==> src/rtl/rv32i_hazard_ctrl.sv <==
// Hazard control for a 5-stage RV32I pipeline: load-use and JALR-in-ID stalls,
// EX operand forwarding and multi-cycle mul/div freeze with a stall counter.
module rv32i_hazard_ctrl #(
  parameter int MD_LAT  = 4,
  parameter int CNT_W   = 32,
  parameter int JALR_ID = 1
) (
  input  logic             clk,
  input  logic             rst_n,
  input  logic [4:0]       FD_rs1,
  input  logic [4:0]       FD_rs2,
  input  logic [4:0]       DE_rs1,
  input  logic [4:0]       DE_rs2,
  input  logic [4:0]       DE_rd,
  input  logic [4:0]       EM_rd,
  input  logic [4:0]       MW_rd,
  input  logic [6:0]       FD_OP,
  input  logic [6:0]       DE_OP,
  input  logic [6:0]       EM_OP,
  input  logic [6:0]       MW_OP,
  input  logic             DE_md,
  output logic             stall,
  output logic             stallN,
  output logic             flush_DE,
  output logic             hold_DE,
  output logic [1:0]       fwd_a,
  output logic [1:0]       fwd_b,
  output logic [1:0]       fwd_jalr,
  output logic             md_busy,
  output logic [CNT_W-1:0] stall_cnt
);

  localparam int MDW = $clog2(MD_LAT) + 1;

  localparam logic [6:0] OP_LUI    = 7'b0110111;
  localparam logic [6:0] OP_AUIPC  = 7'b0010111;
  localparam logic [6:0] OP_LOAD   = 7'b0000011;
  localparam logic [6:0] OP_OPIMM  = 7'b0010011;
  localparam logic [6:0] OP_OP     = 7'b0110011;
  localparam logic [6:0] OP_JAL    = 7'b1101111;
  localparam logic [6:0] OP_JALR   = 7'b1100111;
  localparam logic [6:0] OP_BRANCH = 7'b1100011;
  localparam logic [6:0] OP_STORE  = 7'b0100011;

  function automatic logic writes_rd(input logic [6:0] op, input logic [4:0] rd);
    logic w;
    case (op)
      OP_LUI, OP_AUIPC, OP_LOAD, OP_OPIMM, OP_OP, OP_JAL, OP_JALR: w = 1'b1;
      default: w = 1'b0;
    endcase
    return w && (rd != 5'd0);
  endfunction

  function automatic logic reads_rs1(input logic [6:0] op);
    case (op)
      OP_JALR, OP_BRANCH, OP_LOAD, OP_STORE, OP_OPIMM, OP_OP: return 1'b1;
      default: return 1'b0;
    endcase
  endfunction

  function automatic logic reads_rs2(input logic [6:0] op);
    case (op)
      OP_BRANCH, OP_STORE, OP_OP: return 1'b1;
      default: return 1'b0;
    endcase
  endfunction

  logic [MDW-1:0] md_cnt;
  logic           md_issue;
  logic           md_stall;
  logic           lu_stall;
  logic           jalr_stall;
  logic           ex_prod, em_prod, mw_prod;

  assign ex_prod  = writes_rd(DE_OP, DE_rd);
  assign em_prod  = writes_rd(EM_OP, EM_rd);
  assign mw_prod  = writes_rd(MW_OP, MW_rd);

  assign md_issue = DE_md && (md_cnt == '0);
  assign md_stall = md_issue || (md_cnt > MDW'(1));

  assign lu_stall = (DE_OP == OP_LOAD) && (DE_rd != 5'd0) &&
                    ((reads_rs1(FD_OP) && (DE_rd == FD_rs1)) ||
                     (reads_rs2(FD_OP) && (DE_rd == FD_rs2)));

  // JALR reads rs1 in ID, so a result still in EX or a load still in MEM cannot reach it.
  always_comb begin
    jalr_stall = 1'b0;
    fwd_jalr   = 2'b00;
    if (JALR_ID != 0 && FD_OP == OP_JALR) begin
      if (ex_prod && DE_rd == FD_rs1)
        jalr_stall = 1'b1;
      else if (em_prod && EM_OP != OP_LOAD && EM_rd == FD_rs1)
        fwd_jalr = 2'b01;
      else if (em_prod && EM_OP == OP_LOAD && EM_rd == FD_rs1)
        jalr_stall = 1'b1;
      else if (mw_prod && MW_rd == FD_rs1)
        fwd_jalr = 2'b10;
    end
  end

  always_comb begin
    fwd_a = 2'b00;
    fwd_b = 2'b00;
    if (em_prod && EM_OP != OP_LOAD && EM_rd == DE_rs1)
      fwd_a = 2'b01;
    else if (mw_prod && MW_rd == DE_rs1)
      fwd_a = 2'b10;
    if (em_prod && EM_OP != OP_LOAD && EM_rd == DE_rs2)
      fwd_b = 2'b01;
    else if (mw_prod && MW_rd == DE_rs2)
      fwd_b = 2'b10;
  end

  assign stall    = md_stall | lu_stall | jalr_stall;
  assign stallN   = ~stall;
  assign hold_DE  = md_stall;
  assign flush_DE = (lu_stall | jalr_stall) & ~md_stall;
  assign md_busy  = md_stall;

  // The last count (md_cnt == 1) releases the pipe so the result leaves EX on the next edge.
  always_ff @(posedge clk) begin
    if (!rst_n)
      md_cnt <= '0;
    else if (md_issue)
      md_cnt <= MDW'(MD_LAT - 1);
    else if (md_cnt != '0)
      md_cnt <= md_cnt - MDW'(1);
  end

  always_ff @(posedge clk) begin
    if (!rst_n)
      stall_cnt <= '0;
    else if (stall && stall_cnt != {CNT_W{1'b1}})
      stall_cnt <= stall_cnt + CNT_W'(1);
  end

endmodule

==> config.mk <==
export PLATFORM = asap7
export DESIGN_NAME = rv32i_hazard_ctrl
export DESIGN_NICKNAME = d
export VERILOG_FILES = /design/src/rtl/rv32i_hazard_ctrl.sv
export SDC_FILE = /design/constraint.sdc
export NUM_CORES = 1
export LEC_CHECK = 0
export CORE_ASPECT_RATIO = 0.6
export CORE_MARGIN = 2.5
export CORE_UTILIZATION = 31
export CORNER = TC
export CTS_CLUSTER_DIAMETER = 20
export DETAILED_ROUTE_END_ITERATION = 12
export DONT_BUFFER_PORTS = 1
export PLACE_DENSITY = 0.5
export SLEW_MARGIN = 20
export SYNTH_ARGS = -nofsm -noshare
export SYNTH_HDL_FRONTEND = slang
export SYNTH_SLANG_ARGS = --single-unit
export TNS_END_PERCENT = 1
==> constraint.sdc <==
# times in ps, capacitances in fF
create_clock -name clk -period 360 [get_ports clk]
set_clock_uncertainty 20 [all_clocks]
set_input_delay 36 -clock clk [delete_from_list [all_inputs] [get_ports clk]]
set_output_delay 36 -clock clk [all_outputs]
set_load 2 [all_outputs]
==> qor.csv, run 1 <==
metric,value,unit
setup repair after global routing missed its margin,true,
cell count after synthesis,321,
count of endpoints failing setup in the final report,0,
Slew HR,65.1,%
Critical Path Start Type,flip-flop,
wire length of the first global-routing pass,1.68,mm
Antenna Diode Count,0,
number of endpoints with negative hold slack in the final report,0,
power per unit of standard cell area,5370,mW/mm²
count of standard-cell rows,31,
post-detailed-route via-to-cell ratio,7.40,
arrival time at the worst endpoint,382,ps
maximum number of pins on one net before global-route repair,29,
R2R Path End,stall_cnt[15],
TritonCTS clock tree,done,
die outline area,268,µm²
total negative slack,0,ps
ys async rst share,0,%
total number of clock tree sinks,35,
VDD IR max,1360,µV
Netlist cell types,31,
flip-flop and latch count after synthesis,35,
filler instances,597,
FF-to-FF Start,stall_cnt[4],
highest clock rate,2850,MHz
source-to-sink clock delay at the later pin of the worst-skew pair,56,ps
Area contributors post-synth,"DFFHQNx1_ASAP7_75t_R (26%), XNOR2x2_ASAP7_75t_R (16%), INVx1_ASAP7_75t_R (5.9%), AND3x1_ASAP7_75t_R (4.7%), OA211x2_ASAP7_75t_R (3.9%)",
Post-DRT Antenna Nets,0,
library cell occupying the most area in the post-synthesis netlist,DFFHQNx1_ASAP7_75t_R,
final critical-path required period,351,ps
Hold Crit Start,rst_n,
number of nets produced by synthesis,387,
vias in the first global route,2881,
"Period Utilization, post-route",97.6,%
Chip Height,13.7,µm
CTS H-tree depth,2,
cell area after technology mapping,39.4,µm²
clock root buffer,BUFx4_ASAP7_75t_R,
routability congestion estimate from global placement,0.514,
top cell type's share of synthesized area,25.9,%
DP Wirelength,966,µm
die span in x,19.5,µm
path category of the worst min-delay check,in2reg,
number of warnings issued by yosys,1,
synthesized area divided by synthesized cell count,0.123,µm²
fraction of layout instances using a drive strength above 1,36.4,%
cell leakage power,0.0393,µW
overflow left after global routing,0,
Initial Util,32.5,%
crit path kind,reg2reg,
Required @ worst endpoint,391,ps
Worst Hold End,stall_cnt[31],
Max Fanout on Critical Path,6,
hold path cells,2,
register area share after synthesis,25.9,%
max-slew violation total from the final report,0,
cell depth of the worst flop-to-flop path,7,
Syn-to-layout area delta,11.5,%
"Top FF cell, synth",DFFHQNx1_ASAP7_75t_R,
post-place setup slack,6.34,ps
overall routing resource usage,5.05,%
transition time at the pin with the least slew margin,112,ps
maximum number of buffers from clock root to sink,2,
number of violations of the max-capacitance limit,0,
wire length reported by the detailed router,1.17,mm
drt wl/cell,2.82,µm
post-route DRC violation count,0,
list of most frequent post-synthesis cells,"INVx1_ASAP7_75t_R (53), XNOR2x2_ASAP7_75t_R (39), DFFHQNx1_ASAP7_75t_R (35)",
post-route setup slack,8.60,ps
run status,finished clean,
Final Net Count,419,
length of the first detailed-routing pass in iterations,4,
count of boundary I/O pins,109,
total vias in the final route,3064,
Core Box Area,121,µm²
post-CTS clock slew at the launch and capture registers of the worst setup and hold paths,20,ps
clock buffer count from CTS,5,
Critical Path End Type,flip-flop,
slack of the worst reg-to-reg path,9,ps
IO buf count,0,
Detailed Route Iter0 Violations,62,
most repeated cell in the gate-level netlist after synthesis,INVx1_ASAP7_75t_R,
==> how the worst max path moves through the flow <==
stage / start / to / slack [ps] / depth (start not counted)
4_1_cts: stall_cnt[3] / stall_cnt[17] / 0.001 / 6
2_1_floorplan: stall_cnt[0] / stall_cnt[25] / -3 / 7
3_5_place_dp: stall_cnt[4] / stall_cnt[17] / 6 / 6
6_report: stall_cnt[4] / stall_cnt[15] / 9 / 7
5_1_grt: stall_cnt[0] / stall_cnt[4] / -2 / 9
3_3_place_gp: stall_cnt[4] / stall_cnt[17] / 11 / 6
==> sequential cells by signal, summed over array words and instances, names as in the netlist <==
register,cells
md_cnt,3
stall_cnt,32
==> worst max-delay path, stage by stage, from the launching register on <==
cell,delay (ps)
DFFHQNx1_ASAP7_75t_R,54
OR5x1_ASAP7_75t_R,52
OR5x1_ASAP7_75t_R,65
OR3x2_ASAP7_75t_R,51
BUFx6f_ASAP7_75t_R,25
BUFx3_ASAP7_75t_R,19
OR2x2_ASAP7_75t_R,24
OA211x2_ASAP7_75t_R,35
==> per-layer routing <==
metal | up-vias | routed length, µm | track usage [%]
M7 | - | 0 | 0
M6 | 0 | 0 | 0
M5 | 0 | 121 | 2.90
M4 | 95 | 173 | 4.00
M3 | 225 | 417 | 7.55
M2 | 1577 | 456 | 10.8
M1 | 1167 | - | -
==> cells in the final DEF (no fill, tap or decap), types with 4 or more instances in the layout <==
cell type             instances
DFFHQNx1_ASAP7_75t_R         35
AND5x1_ASAP7_75t_R            7
OR4x1_ASAP7_75t_R            14
INVx1_ASAP7_75t_R            53
OA21x2_ASAP7_75t_R            6
BUFx3_ASAP7_75t_R            24
OAI21x1_ASAP7_75t_R           6
XNOR2x2_ASAP7_75t_R          39
OR2x2_ASAP7_75t_R            10
OA211x2_ASAP7_75t_R          13
NOR2x1_ASAP7_75t_R           14
BUFx2_ASAP7_75t_R             9
AND3x1_ASAP7_75t_R           21
AND4x1_ASAP7_75t_R            7
AO21x1_ASAP7_75t_R           17
NAND2x1_ASAP7_75t_R          13
BUFx6f_ASAP7_75t_R            4
BUFx4_ASAP7_75t_R             5
OR3x1_ASAP7_75t_R            12
AND2x2_ASAP7_75t_R           11
OR5x1_ASAP7_75t_R             8
==> cell type report <==
class	instances	area, µm²	area share (%)
clock buffer	6	0.583	1.33
inverter	54	2.46	5.62
multi-input combinational	221	25.5	58.2
sequential	35	10.2	23.3
tap	62	1.81	4.12
timing repair buffer	36	3.27	7.44
==> stage by stage <==
| stage | power (µW) | instances | utilization [%] | hold WS [ps] | cell area [µm²] |
|---|---|---|---|---|---|
| floorplan | 171 | 321 | - | 35.2 | 39.4 |
| global placement | 172 | 395 | 34.6 | 21.9 | 41.9 |
| detailed placement | 172 | 395 | 34.6 | 22.0 | 41.9 |
| CTS | 236 | 411 | 35.7 | 2.65 | 43.3 |
| global route | 243 | 414 | 36.2 | 3.60 | 43.9 |
| finish | 236 | 414 | 36.2 | 1.93 | 43.9 |
==> repair_timing <==
| item | CTS | global route |
|---|---|---|
| setup endpoints to repair | 0 | 11 |
| resized for setup | 0 | 8 |
| hold buffers | 10 | 0 |
| setup buffers | 0 | 4 |
| endpoints found under the hold margin | 27 | 0 |
==> cells by family after synthesis <==
logic type	count (synthesis)	synth area share, %
AO/OA/AOI/OAI	54	15.7
XOR/XNOR	42	17.2
buffers and inverters	65	9.67
flip-flops	35	25.9
AND/OR/NAND/NOR	125	31.5
==> where the power goes <==
part	switching, µW	internal (µW)	total, µW
clock network	37.4	28.0	65.3
logic	22.4	30.0	52.4
registers	1.28	117	118
No activity file was read; power rests on OpenSTA's default activity.
==> run 2, diff against run 1 <==
Settings changed: CORE_UTILIZATION 31 to 35, PLACE_DENSITY 0.5 to 0.54.
==> run 2 against run 1 <==
The flow now finishes with violations (hold timing). Via count increased by 2.3%. Critical endpoint unchanged. Largest cell class unchanged. Setup slack lost 2.2 ps. Worst hold slack worse by 38 ps. Core utilization increased by 5.5 points. Largest power group unchanged. Clock-buffer cell count grew 1. Highest routed layer unchanged. Non-clock buffer count increased by 10. Sequential power about the same. Total power increased by 6.3%. Combinational power down 3%. Final cell count rose by 1.7%.
==> qor.csv, run 2 (synthesis gave the netlist of run 1 again) <==
metric,value,unit
M4 Track Usage GR,3.89,%
Required @ worst endpoint,387,ps
DP Wirelength,928,µm
post-route DRC violation count,0,
count of boundary I/O pins,109,
VDD IR max,1990,µV
Hold Crit Start,rst_n,
vias in the first global route,2848,
post-placement cell count,394,
maximum number of pins on one net before global-route repair,31,
post-cts hold buffer count,19,
maximum number of buffers from clock root to sink,2,
"commonest non-fill, non-tap cells in the layout","INVx1_ASAP7_75t_R (53), XNOR2x2_ASAP7_75t_R (39), DFFHQNx1_ASAP7_75t_R (35)",
transition time at the pin with the least slew margin,106,ps
overall routing resource usage,5.27,%
GR M3 Demand/Resource,8.18,%
count of endpoints failing setup in the final report,0,
Detailed Route Iter0 Violations,59,
die outline area,247,µm²
GR peak layer,M2,
highest clock rate,2830,MHz
overall power of the completed layout,251,µW
non-filler instance count after layout,421,
Chip Height,13.2,µm
wire length reported by the detailed router,1.12,mm
max-slew violation total from the final report,0,
number of violations of the max-capacitance limit,0,
number of endpoints with negative hold slack in the final report,19,
GRT M2 Usage,10.8,%
final critical-path required period,354,ps
clock root buffer,BUFx4_ASAP7_75t_R,
post-CTS clock slew at the launch and capture registers of the worst setup and hold paths,21,ps
number of flip-flops in the largest register,32,
count of standard-cell rows,29,
run status,finished with violations,
length of the first detailed-routing pass in iterations,4,
power per unit of standard cell area,5630,mW/mm²
fraction of layout instances using a drive strength above 1,37.7,%
routability congestion estimate from global placement,0.538,
total number of clock tree sinks,35,
violations in the final reports,hold timing,
wire length of the first global-routing pass,1.60,mm
Max Fanout on Critical Path,4,
Initial Util,36.9,%
path category of the worst min-delay check,in2reg,
IO buf count,0,
most frequent standard cell in the layout excluding fill and tap cells,INVx1_ASAP7_75t_R,
timing startpoint of the critical path,stall_cnt[3],
Critical Path End Type,flip-flop,
Largest regs,"stall_cnt: 32 flops, md_cnt: 3 flops",
"Period Utilization, post-route",98.2,%
total area of multi-input combinational cells,25.4,µm²
post-detailed-route via-to-cell ratio,7.44,
TritonCTS clock tree,done,
register area,10.2,µm²
filler instances,543,
drt wl/cell,2.65,µm
Hold WS,-35.8,ps
arrival time at the worst endpoint,380,ps
setup repair after global routing missed its margin,true,
register containing the most flip-flops in the final layout,stall_cnt,
overflow left after global routing,0,
die span in x,18.7,µm
Final Net Count,429,
Critical Path Start Type,flip-flop,
Antenna Diode Count,0,
Core Box Area,107,µm²
total vias in the final route,3133,
Post-DRT Antenna Nets,0,
cell leakage power,0.0406,µW
FF-to-FF Start,stall_cnt[3],
source-to-sink clock delay at the later pin of the worst-skew pair,57,ps
CTS H-tree depth,2,
crit path kind,reg2reg,
clock buffer count from CTS,5,
Syn-to-layout area delta,13.0,%
Slew HR,66.9,%
run 2: stage by stage:
step	utilization (%)	setup slack [ps]	TNS [ps]	instance area [µm²]
after CTS	41.6	0.0299	0	44.4
after global routing	41.7	-0.0175	-0.0175	44.5
after detailed placement	39.6	5.69	0	42.2
after global placement	39.6	8.89	0	42.2
after floorplan	-	-3.37	-6.12	39.4
final	41.7	6.44	0	44.5
run 2: per-layer routing:
layer  vias to the layer above  routed length (µm)
M1                        1186                   -
M3                         236                 415
M4                         108                 167
M7                           -                   0
M2                        1603                 408
M6                           0                   0
M5                           0                 123
run 2: final timing paths:
| check | end | slack (ps) | cells past startpoint |
|---|---|---|---|
| worst min-delay path | stall_cnt[0] | -36 | 1 |
| worst max register to register | stall_cnt[15] | 6 | 8 |
| worst max-delay path | stall_cnt[15] | 6 | 8 |
| worst min register to register | stall_cnt[31] | 38 | 1 |
run 2: timing repair:
action                                 CTS  global route
setup endpoints to repair                0             9
gates resized for setup                  0             1
endpoints found under the hold margin   27            19
setup buffers                            0             1
run 2: where the power goes:
group	leakage (µW)	total [µW]	switching (µW)	internal, µW
combinational	0.0319	50.7	20.6	30.1
sequential	0.00768	118	1.35	117
clock	0.00104	81.9	40.1	41.8
run 2: cell type report:
class	count	share of cell area, %
clock buffers	7	1.87
repair buffers	46	8.82
multi-input cells	221	57.0
inverters	54	5.54
well taps	58	3.80
flip-flops and latches	35	23.0
run 2: critical path, stage by stage, from the launching register on:
cell and delay (ps):
DFFHQNx1_ASAP7_75t_R 56, OR5x1_ASAP7_75t_R 52, BUFx3_ASAP7_75t_R 24, OR4x1_ASAP7_75t_R 50, NOR2x1_ASAP7_75t_R 28, AND4x1_ASAP7_75t_R 43, AND3x1_ASAP7_75t_R 28, OA211x2_ASAP7_75t_R 26
BUFx2_ASAP7_75t_R 17
==> run 3, diff against run 2 <==
Settings changed: PLACE_DENSITY 0.54 to 0.61.
==> run 3 against run 2 <==
The run now ends clean. Non-clock buffer count down 18. Core utilization down 0.89 points. Critical path depth down 1. Die area unchanged. Global-route usage down 0.14 points.
==> qor.csv, run 3 (synthesis gave the netlist of run 1 again) <==
metric,value,unit
cell depth of the worst flop-to-flop path,7,
setup repair after global routing missed its margin,false,
crit path kind,reg2reg,
CTS H-tree depth,2,
count of endpoints failing setup in the final report,0,
source-to-sink clock delay at the later pin of the worst-skew pair,56,ps
max-slew violation total from the final report,0,
overall power of the completed layout,277,µW
post-route setup slack,5.81,ps
clock buffer count from CTS,5,
Required @ worst endpoint,382,ps
cell leakage power,0.0388,µW
TritonCTS clock tree,done,
internal power component,213,µW
run status,finished clean,
highest clock rate,2820,MHz
final critical-path required period,354,ps
switching component of the power,64.2,µW
Slew HR,67.5,%
Post-DRT Antenna Nets,0,
Detailed Route Iter0 Violations,76,
part of the total power dissipated in sequential elements,42.5,%
Final Net Count,411,
post-CTS clock slew at the launch and capture registers of the worst setup and hold paths,23,ps
power per unit of standard cell area,6370,mW/mm²
fraction of layout instances using a drive strength above 1,34.7,%
wl on M2,415,µm
total number of clock tree sinks,35,
length of the first detailed-routing pass in iterations,4,
register containing the most flip-flops in the final layout,stall_cnt,
"Period Utilization, post-route",98.4,%
routability congestion estimate from global placement,0.548,
non-filler instance count after layout,404,
count of boundary I/O pins,109,
Chip Height,13.2,µm
wire length reported by the detailed router,1.09,mm
slack of the worst reg-to-reg path,6,ps
R2R Path End,stall_cnt[27],
drt wl/cell,2.70,µm
Critical Path Start Type,flip-flop,
Antenna Diode Count,0,
arrival time at the worst endpoint,376,ps
count of standard-cell rows,29,
number of endpoints with negative hold slack in the final report,0,
post-route DRC violation count,0,
highest metal layer with signal wires,M5,
IO buf count,0,
number of violations of the max-capacitance limit,0,
timing startpoint of the critical path,stall_cnt[4],
share of power burned in the clock network,39.0,%
Syn-to-layout area delta,10.6,%
Max Fanout on Critical Path,12,
Layout Utilization,40.8,%
clock root buffer,BUFx4_ASAP7_75t_R,
total vias in the final route,3020,
post-detailed-route via-to-cell ratio,7.48,
DP Wirelength,917,µm
termination of the worst setup path,stall_cnt[27],
Core Box Area,107,µm²
path category of the worst min-delay check,in2reg,
most frequent standard cell in the layout excluding fill and tap cells,INVx1_ASAP7_75t_R,
"commonest non-fill, non-tap cells in the layout","INVx1_ASAP7_75t_R (53), XNOR2x2_ASAP7_75t_R (39), DFFHQNx1_ASAP7_75t_R (35)",
vias in the first global route,2750,
maximum number of buffers from clock root to sink,2,
Gate power share,18.5,%
transition time at the pin with the least slew margin,104,ps
M4 routed wirelength,152,µm
Largest regs,"stall_cnt: 32 flops, md_cnt: 3 flops",
post-place setup slack,-10.7,ps
die outline area,247,µm²
die span in x,18.7,µm
wire length of the first global-routing pass,1.59,mm
overflow left after global routing,0,
maximum number of pins on one net before global-route repair,30,
post-placement cell count,389,
switching part of the total power,23.2,%
overall routing resource usage,5.13,%
number of flip-flops in the largest register,32,
Critical Path End Type,flip-flop,
WL M3,404,µm
FF-to-FF Start,stall_cnt[4],
Initial Util,36.9,%
VDD IR max,1730,µV
==> run 3: timing repair <==
action | in CTS | in global routing
endpoints found under the hold margin | 27 | 0
setup buffers | 2 | 2
pin swaps | 2 | 2
hold buffers | 3 | 0
setup endpoints to repair | 16 | 5
resized for setup | 1 | 0
==> run 3: worst min path at each step <==
stage / cells after the start / slack [ps] / from / to
finish: 4 / 7 / DE_md / md_cnt[0]
global placement: 1 / 23 / rst_n / stall_cnt[5]
CTS: 4 / 7 / DE_md / md_cnt[0]
detailed placement: 1 / 22 / rst_n / stall_cnt[1]
floorplan: 1 / 35 / stall_cnt[31] / stall_cnt[31]
global route: 4 / 6 / DE_md / md_cnt[0]
==> run 3: per-stage QoR <==
step	hold slack [ps]	TNS, ps	cell area [µm²]
final	7.29	0	43.5
after global routing	6.08	0	43.5
after CTS	6.62	0	43.3
after detailed placement	21.8	-68.9	41.7
after global placement	22.5	-18.5	41.7
after floorplan	35.2	-6.12	39.4
==> run 3: cell type report <==
class                      instances  area [µm²]
timing repair buffer              28        2.58
inverter                          54        2.46
sequential                        35        10.2
tap                               58        1.69
fill                             517        63.0
clock buffer                       8        1.22
multi-input combinational        221        25.4
==> run 3: critical path, cell delays in order, from the launching register on <==
cell                  delay, ps
DFFHQNx1_ASAP7_75t_R         55
OR5x1_ASAP7_75t_R            53
OR5x2_ASAP7_75t_R            67
OR3x1_ASAP7_75t_R            36
BUFx6f_ASAP7_75t_R           24
OR2x2_ASAP7_75t_R            30
OR3x1_ASAP7_75t_R            35
AOI221x1_ASAP7_75t_R         16
==> run 3: power groups by stage <==
stage | logic (µW) | registers (µW) | clock network [µW]
final | 51.2 | 118 | 108
after detailed placement | 49.0 | 123 | 0
after floorplan | 48.0 | 123 | 0
after global routing | 53.7 | 118 | 112
after CTS | 51.0 | 118 | 109
after global placement | 48.5 | 123 | 0
==> run 3: metal layers <==
metal  track usage, %  up-vias
M7                  0        -
M6                  0        0
M5               3.11        0
M4               3.79       94
M3               7.86      208
M2               10.9     1564
M1                  -     1154
